--- config.mk ---
export PLATFORM = ihp-sg13g2
export DESIGN_NAME = revo_clock_decoder
export DESIGN_NICKNAME = d
export VERILOG_FILES = /design/src/rtl/revo_clock_decoder_pkg.sv /design/src/rtl/revo_edge_sync.sv /design/src/rtl/revo_clock_decoder.sv
export SDC_FILE = /design/constraint.sdc
export NUM_CORES = 1
export LEC_CHECK = 0
export BUFFER_PORTS_ARGS = -buffer_cell sg13g2_buf_2
export CAP_MARGIN = 20
export CORE_MARGIN = 22
export CORE_UTILIZATION = 45
export DETAILED_ROUTE_END_ITERATION = 16
export PLACE_DENSITY = 0.73
export SYNTH_ARGS = -nofsm -noshare
export SYNTH_HDL_FRONTEND = slang
export SYNTH_SLANG_ARGS = --single-unit
export TNS_END_PERCENT = 10
--- constraint.sdc ---
create_clock -name clock509 -period 1.6 [get_ports clock509]
set_input_delay 0.08 -clock clock509 [delete_from_list [all_inputs] [get_ports clock509]]
set_output_delay 0.08 -clock clock509 [all_outputs]
set_load 0.01 [all_outputs]
--- src/rtl/revo_clock_decoder_pkg.sv ---
// Shared definitions for the revo clock decoder: lock-state encoding,
// default parameter values and the normal-period window.
package revo_clock_decoder_pkg;

    typedef enum logic {
        UNLOCKED = 1'b0,
        LOCKED   = 1'b1
    } lock_state_t;

    localparam int unsigned GAP_WIDTH          = 4;
    localparam int unsigned DEF_NOMINAL_PERIOD = 4;
    localparam int unsigned DEF_PERIOD_TOL     = 1;
    localparam int unsigned DEF_GAP_MIN        = 6;
    localparam int unsigned DEF_GAP_MAX        = 12;
    localparam int unsigned DEF_LOCK_COUNT     = 16;
    localparam int unsigned DEF_STAT_WIDTH     = 16;

    localparam int unsigned DEF_PERIOD_LO = DEF_NOMINAL_PERIOD - DEF_PERIOD_TOL;
    localparam int unsigned DEF_PERIOD_HI = DEF_NOMINAL_PERIOD + DEF_PERIOD_TOL;

    function automatic logic in_window(
        input logic [GAP_WIDTH-1:0] value,
        input logic [GAP_WIDTH-1:0] lo,
        input logic [GAP_WIDTH-1:0] hi
    );
        return (value >= lo) && (value <= hi);
    endfunction

endpackage

--- src/rtl/revo_edge_sync.sv ---
// Two-flop synchronizer for an asynchronous input followed by a registered
// rising-edge strobe (one clk cycle wide).
module revo_edge_sync (
    input  logic clk,
    input  logic rst_n,
    input  logic din,
    output logic rise
);

    logic meta;
    logic sync;
    logic prev;

    always_ff @(posedge clk or negedge rst_n) begin
        if (!rst_n) begin
            meta <= 1'b0;
            sync <= 1'b0;
            prev <= 1'b0;
            rise <= 1'b0;
        end else begin
            meta <= din;
            sync <= meta;
            prev <= sync;
            rise <= sync & ~prev;
        end
    end

endmodule

--- src/rtl/revo_clock_decoder.sv ---
// Recovers revo markers (one suppressed encoded-clock cycle) sampled at clock509.
// Define REVO_DECODER_STATS_EN to build the saturating revo/error counters.
module revo_clock_decoder
    import revo_clock_decoder_pkg::*;
#(
    parameter int unsigned NOMINAL_PERIOD = DEF_NOMINAL_PERIOD,
    parameter int unsigned PERIOD_TOL     = DEF_PERIOD_TOL,
    parameter int unsigned GAP_MIN        = DEF_GAP_MIN,
    parameter int unsigned GAP_MAX        = DEF_GAP_MAX,
    parameter int unsigned LOCK_COUNT     = DEF_LOCK_COUNT,
    parameter int unsigned STAT_WIDTH     = DEF_STAT_WIDTH
) (
    input  logic                  clock509,
    input  logic                  reset_n,
    input  logic                  encoded_in,
    output logic                  revo,
    output logic                  locked,
    output logic                  loss,
    output logic [1:0]            phase,
    output logic [STAT_WIDTH-1:0] revo_count,
    output logic [STAT_WIDTH-1:0] error_count
);

    localparam int unsigned GOOD_WIDTH = $clog2(LOCK_COUNT + 1);
    localparam logic [GAP_WIDTH-1:0]  PERIOD_LO = GAP_WIDTH'(NOMINAL_PERIOD - PERIOD_TOL);
    localparam logic [GAP_WIDTH-1:0]  PERIOD_HI = GAP_WIDTH'(NOMINAL_PERIOD + PERIOD_TOL);
    localparam logic [GAP_WIDTH-1:0]  GAP_MIN_V = GAP_WIDTH'(GAP_MIN);
    localparam logic [GAP_WIDTH-1:0]  GAP_MAX_V = GAP_WIDTH'(GAP_MAX);
    localparam logic [GOOD_WIDTH-1:0] GOOD_LAST = GOOD_WIDTH'(LOCK_COUNT - 1);

    lock_state_t           state;
    lock_state_t           state_next;
    logic                  strobe;
    logic [GAP_WIDTH-1:0]  gap;
    logic [1:0]            phase_cnt;
    logic [GOOD_WIDTH-1:0] good;
    logic [GOOD_WIDTH-1:0] good_next;
    logic                  period_normal;
    logic                  gap_max_hit;
    logic                  revo_next;
    logic                  loss_next;

    revo_edge_sync u_edge_sync (
        .clk   (clock509),
        .rst_n (reset_n),
        .din   (encoded_in),
        .rise  (strobe)
    );

    assign period_normal = strobe && in_window(gap, PERIOD_LO, PERIOD_HI);
    assign gap_max_hit   = (gap == GAP_MAX_V);

    always_ff @(posedge clock509 or negedge reset_n) begin
        if (!reset_n) state <= UNLOCKED;
        else          state <= state_next;
    end

    always_comb begin
        state_next = state;
        case (state)
            UNLOCKED: if (period_normal && good == GOOD_LAST) state_next = LOCKED;
            LOCKED:   if (gap_max_hit) state_next = UNLOCKED;
            default:  state_next = UNLOCKED;
        endcase
    end

    // An edge strobe in the GAP_MIN cycle means the pulse was late, not missing.
    always_comb begin
        revo_next = 1'b0;
        loss_next = 1'b0;
        good_next = good;
        case (state)
            UNLOCKED: begin
                if (period_normal)
                    good_next = (good == GOOD_LAST) ? '0 : good + 1'b1;
                else if (strobe || gap_max_hit)
                    good_next = '0;
            end
            LOCKED: begin
                revo_next = (gap == GAP_MIN_V) && !strobe;
                loss_next = gap_max_hit;
                good_next = '0;
            end
            default: good_next = '0;
        endcase
    end

    always_ff @(posedge clock509 or negedge reset_n) begin
        if (!reset_n) begin
            gap       <= '0;
            phase_cnt <= '0;
            phase     <= '0;
            good      <= '0;
            revo      <= 1'b0;
            loss      <= 1'b0;
            locked    <= 1'b0;
        end else begin
            if (strobe)          gap <= GAP_WIDTH'(1);
            else if (gap != '1)  gap <= gap + 1'b1;
            phase_cnt <= phase_cnt + 1'b1;
            if (strobe) phase <= phase_cnt;
            good   <= good_next;
            revo   <= revo_next;
            loss   <= loss_next;
            locked <= (state_next == LOCKED);
        end
    end

`ifdef REVO_DECODER_STATS_EN
    logic error_event;

    assign error_event = loss_next || (state == LOCKED && strobe && gap < PERIOD_LO);

    always_ff @(posedge clock509 or negedge reset_n) begin
        if (!reset_n) begin
            revo_count  <= '0;
            error_count <= '0;
        end else begin
            if (revo_next && revo_count != '1)    revo_count  <= revo_count + 1'b1;
            if (error_event && error_count != '1) error_count <= error_count + 1'b1;
        end
    end
`else
    assign revo_count  = '0;
    assign error_count = '0;
`endif

endmodule

==> impl_metrics.toml, run 1 <==
[clock_network]
htree_levels = 2
cts_tree = "done"
path_clk_slew_ns = 0.06
cts_resized = 0
cts_root_buf = "buf_2"
clockBufferDepth = 2
cts.sinks = 20
cts_hold_buf = 1
postCtsSetupBuffers = 0
clock_latency_ns = 0.19
numCtsBuffers = 5

[worst_setup_path]
end_kind = "register"
arrival_ns = 1.03
cp_cell_sequence = "buf_1, nand2_1, o21ai_1, nand4_1, nand2b_1"
path_class = "reg -> reg"
required_ns = 1.67
worst_path_largest_cell_delay_ns = 0.20
slowest_stage = "dfrbpq_1"
worstPathMaxFanout = 8
startpoint_type = "register"

[die]
die_x_um = 107
core_area_mm2 = 0.00380
fp-row-count = 16
pin_count = 40
taps = 0
initial_core_util_pct = 47.0
die_area_mm2 = 0.0115
die_h_um = 107

[synth]
yosysSeqAreaShare_pct = 54.8
synth_compound_area_share_pct = 8.02
syn_inst = 111
yosys_warnings = 1
synth_xor_area_share_pct = 1.62
syn-cell-area_mm2 = 0.00179
synthMuxAreaShare_pct = 2.03
ys_ff_latch = 20
synth_cell_types = 29
yosys.area_share.simple_pct = 18.1
ys.flop_type = "dfrbpq_1"
synth_comb_area_leader = "simple AND/OR/NAND/NOR gates"
synth_area_per_cell_um2 = 16.1

[layout]
mostFrequentLayoutCells = "32 x tielo, 20 x dfrbpq_1, 12 x buf_2"
fin_util_pct = 50.8
antenna_cells = 0
drive_gt1_share_pct = 12.6
area_growth_syn_to_layout_pct = 8.12
fill_cells = 216
layout_commonest_cell = "tielo"
finalNetCount = 132

[power]
power_density_mw_per_mm2 = 615
max-vdd-ir-drop_v = 0.00413
power.leakage_nw = 125

[hold_path]
hold_class = "in -> async"

[drt]
final_antenna_net_count = 0
dr_wl_metal3_um = 1410
drcViolationCount = 0
drt_iter0_markers = 51
drtPass1Iterations = 4
viasPerCell = 5.03
vias = 639
wire_per_inst_um = 23.7
drt_wl_total_um = 3010
metal4RoutedLength_um = 42
wl_metal2_um = 1560

[sta]
fmax_mhz = 1040
period_minus_slack_ns = 0.963
finalHoldViolations = 0
setup_viol = 0
finalMaxSlewViolations = 0
skew_ns = 0.00889
drv_fanout = 0
rsz0062_at_grt = "no"
final.period_utilization_pct = 60.2
fin_setup_tns_ns = 0
relSlewSlack_pct = 90.5
worst_slew_pin_slew_ns = 0.239

[place]
routabilityCongestion = 0.535
port_buffers = 7
dpl.hpwl_um = 2390

[global_route]
grt_pass1_vias = 670
grt-ovfl-total = 0
grt_usage_pct = 3.95
antenna_found_initial = 0
grt_pass1_wl_um = 4470
grt_start_max_net_pins = 9

[run_status]
outcome = "completed"

[flow_run]
maxCapViolations = 0
[worst max-delay path: cells and delay by family (launching register included)]
family                 cells  cell delay [ns]
buffers and inverters      1             0.15
AND/OR/NAND/NOR            3             0.32
AO/OA/AOI/OAI              1             0.18
flip-flops                 1             0.20
[where the power goes]
group | switching [mW] | internal [mW]
logic | 0.130 | 0.0828
clock network | 0.0973 | 0.0621
registers | 0.0457 | 0.771
total | 0.273 | 0.916
[metrics by stage]
step	std cells	area [µm²]	total power [mW]	setup slack (ns)	hold slack, ns
after floorplan	142	2010	0.987	0.800	0.112
after global placement	121	1870	1.02	0.660	0.174
after detailed placement	121	1870	1.03	0.659	0.172
after CTS	127	1930	1.19	0.649	0.119
after global routing	127	1930	1.24	0.533	0.105
final	127	1930	1.19	0.637	0.127
[path summary, 6_finish.rpt]
check	slack [ns]	cells past startpoint	end	from
max	0.64	5	locked	gap[1]
min	0.13	1	good[0]	reset_n
max reg2reg	0.64	5	locked	gap[1]
min reg2reg	0.20	0	u_edge_sync.sync	u_edge_sync.meta
max in group asynchronous	1.15	2	revo	reset_n
min in group clock509	0.20	0	u_edge_sync.sync	u_edge_sync.meta
[metal layers]
metal   global-route usage [%]  up-vias  part of all wire (%)
Metal1                       -      352                     -
Metal2                    9.67      281                    52
Metal3                    6.53        6                    47
Metal4                       0        0                   1.4
Metal5                       0        -                     0
[cell usage after synthesis (all sizes together), types with 2 or more instances]
cell type  instances  share of area (%)
nand3              3                1.5
nand4              3                1.8
nor2               8                3.5
nand2b             2                1.0
dfrbpq            20                 55
inv                5                1.5
mux2               2                2.0
and3               2                1.4
buf               33                 14
a21oi              6                3.4
o21ai              4                2.0
or2                3                1.6
or3                2                1.4
a22oi              2                1.2
a21o               2                1.4
nand2              5                2.0
[state kept, by name (all words and copies together) (netlist names)]
name and count:
gap 4, good 5, locked 1, loss 1, phase 2, phase_cnt 2, revo 1, u_edge_sync.meta 1
u_edge_sync.prev 1, u_edge_sync.rise 1, u_edge_sync.sync 1
[logic make-up after synthesis]
logic type | after synthesis
compound gates | 14
xor+xnor | 2
buf+inv | 38
flops | 20
mux | 2
other cells | 1
simple gates | 34
[layout make-up]
class                   count  area (µm²)  share of cell area, %
inverters                   5        27.2                   1.41
multi-input cells          52         532                   27.5
flip-flops and latches     20         980                   50.7
clock buffers               5        45.4                   2.35
repair buffers             13         116                   6.01
tie cells                  32         232                   12.0
Note: power is estimated with default switching activity, not from simulation.
==> inputs of run 2 (changes only) <==
ABC_AREA = 1   (was unset)
clock period = 0.9 ns   (was 1.6 ns; I/O delays follow)
==> run 2 against run 1 <==
Compared with the run above:
- sequential share of layout area up 1.8 points
- die area down 1.4%
- total power up 69%
- utilization down 0.96 points
- critical path type unchanged
- via count down 4.4%
- highest routed layer unchanged
- cell area down 3.4%
- flip-flop and latch count unchanged
- area after synthesis down 2.4%
- worst setup slack worse by 0.50 ns
- critical endpoint unchanged
- clock-buffer cell count unchanged
- synthesized cell count up 0.90%
- first-iteration DRC count down 31%
==> impl_metrics.toml, run 2 <==
[layout]
area_growth_syn_to_layout_pct = 7.08
mostFrequentLayoutCells = "32 x tielo, 20 x dfrbpq_1, 18 x nand2_1"
largestRegisters = "good: 5 flops, gap: 4 flops"
layout_commonest_cell = "tielo"
multi_input_area_um2 = 463
top_register = "good"
drive_gt1_share_pct = 11.8
fill_cells = 219
final_cells = 127
finalNetCount = 132
register_area_um2 = 980
largest_reg_flops = 5
antenna_cells = 0

[die]
initial_core_util_pct = 46.6
die_area_mm2 = 0.0113
die_x_um = 106
pin_count = 40
core_area_mm2 = 0.00374
fp-row-count = 16
taps = 0
die_h_um = 106

[synth]
yosysSeqAreaShare_pct = 56.2
synth_top_cell_by_area = "dfrbpq_1"
yosys_warnings = 1
syn-cell-area_mm2 = 0.00174
yosysMostFrequentCell = "buf_1"
synth_top_area_share_pct = 56.2
netlist_top_cells_count = "32 x buf_1, 20 x dfrbpq_1, 18 x nand2_1, 9 x nand3_1, 7 x inv_1"
synth_area_leaders = "dfrbpq_1 56%, buf_1 13%, nand2_1 7.5%"
synth_area_per_cell_um2 = 15.6
synth_cell_types = 19
ys.flop_type = "dfrbpq_1"
syn_inst = 112
ys_ff_latch = 20

[drt]
drcViolationCount = 0
vias = 611
drtPass1Iterations = 3
final_antenna_net_count = 0
drt_wl_total_um = 2880
drt_iter0_markers = 35
wire_per_inst_um = 22.7
viasPerCell = 4.81

[power]
power_density_mw_per_mm2 = 1080
power.leakage_nw = 124
max-vdd-ir-drop_v = 0.00929
total_power_mw = 2.01

[clock_network]
clock_latency_ns = 0.19
cts_tree = "done"
path_clk_slew_ns = 0.06
cts.sinks = 20
clockBufferDepth = 2
htree_levels = 2
cts_root_buf = "buf_2"
numCtsBuffers = 5
cts_resized = 0
postCtsSetupBuffers = 0

[worst_setup_path]
arrival_ns = 0.84
required_ns = 0.97
worstPathMaxFanout = 6
startpoint_type = "register"
path_class = "reg -> reg"
end_kind = "register"

[sta]
rsz0062_at_grt = "no"
period_minus_slack_ns = 0.767
fin_setup_tns_ns = 0
fmax_mhz = 1300
setup_viol = 0
skew_ns = 0.00542
relSlewSlack_pct = 91.3
finalMaxSlewViolations = 0
drv_fanout = 0
final.period_utilization_pct = 85.2
finalHoldViolations = 0
worst_slew_pin_slew_ns = 0.218

[global_route]
antenna_found_initial = 0
grt_usage_pct = 3.96
grt_pass1_vias = 668
grt-ovfl-total = 0
grt_start_max_net_pins = 9
grt_pass1_wl_um = 4450

[place]
routabilityCongestion = 0.561
placedCellCount = 121
dpl.hpwl_um = 2300
port_buffers = 7

[run_status]
outcome = "completed"

[hold_path]
hold_class = "in -> async"

[flow_run]
maxCapViolations = 0
[run 2: cell count changes after synthesis, moves of 3 or more]
cell,delta
nand2_1,+13
nand3_1,+6
o21ai_1,-4
nand4_1,-3
nor2_1,-3
[run 2: logic make-up (layout without fill, tap and decap cells)]
family | Yosys count | count (layout) | share of synthesized area (%)
compound gates | 4 | 4 | 2.08
mux | 1 | 1 | 1.04
xor+xnor | 4 | 4 | 3.33
flops | 20 | 20 | 56.2
other cells | 1 | 32 | 0.416
buf+inv | 40 | 24 | 16.9
simple gates | 42 | 42 | 20.1
[run 2: final cells by class]
class	instances	area share [%]
timing repair buffer	12	5.83
sequential	20	52.5
tie	32	12.4
inverter	7	2.04
clock buffer	5	2.43
multi-input combinational	51	24.8
[run 2: metrics by stage]
stage	utilization [%]	instance area (µm²)	setup WS (ns)	hold WS (ns)
detailed placement	48.2	1810	0.156	0.137
floorplan	-	1970	0.230	0.0772
global placement	48.2	1810	0.179	0.137
global route	49.9	1870	0.0401	0.0561
finish	49.9	1870	0.133	0.0677
CTS	49.9	1870	0.139	0.0649
[run 2: where the power goes]
| part | total [mW] | internal [mW] | switching, mW |
|---|---|---|---|
| clock network | 0.284 | 0.110 | 0.174 |
| logic | 0.269 | 0.111 | 0.158 |
| registers | 1.46 | 1.36 | 0.0913 |
[run 2: final timing paths]
path	start	end	slack [ns]	cells past startpoint
worst min register to register	u_edge_sync.meta	u_edge_sync.sync	0.20	0
worst min-delay path	reset_n	good[1]	0.07	1
max in group asynchronous	reset_n	gap[3]	0.54	2
worst max-delay path	gap[0]	locked	0.13	5
worst max register to register	gap[0]	locked	0.13	5
min in group clock509	u_edge_sync.meta	u_edge_sync.sync	0.20	0
[run 2: repair_timing]
item | 4_1_cts | 5_1_grt
endpoints found under the setup margin | 0 | 0
endpoints found under the hold margin | 1 | 0
hold buffers | 1 | 0
[run 2: critical path, cell delays in order, from the launching register on]
cell and delay [ns]:
dfrbpq_1 0.24, nand2_2 0.09, nand2_1 0.05, nor2b_2 0.16, nand2_1 0.08, nand2_1 0.04
[run 2: per-layer routing]
layer | wire [µm] | share of wire [%] | global-route usage, % | up-vias
Metal5 | 0 | 0 | 0 | -
Metal4 | 40 | 1.4 | 0 | 0
Metal3 | 1300 | 45 | 6.32 | 10
Metal2 | 1540 | 53 | 9.99 | 266
Metal1 | - | - | - | 335
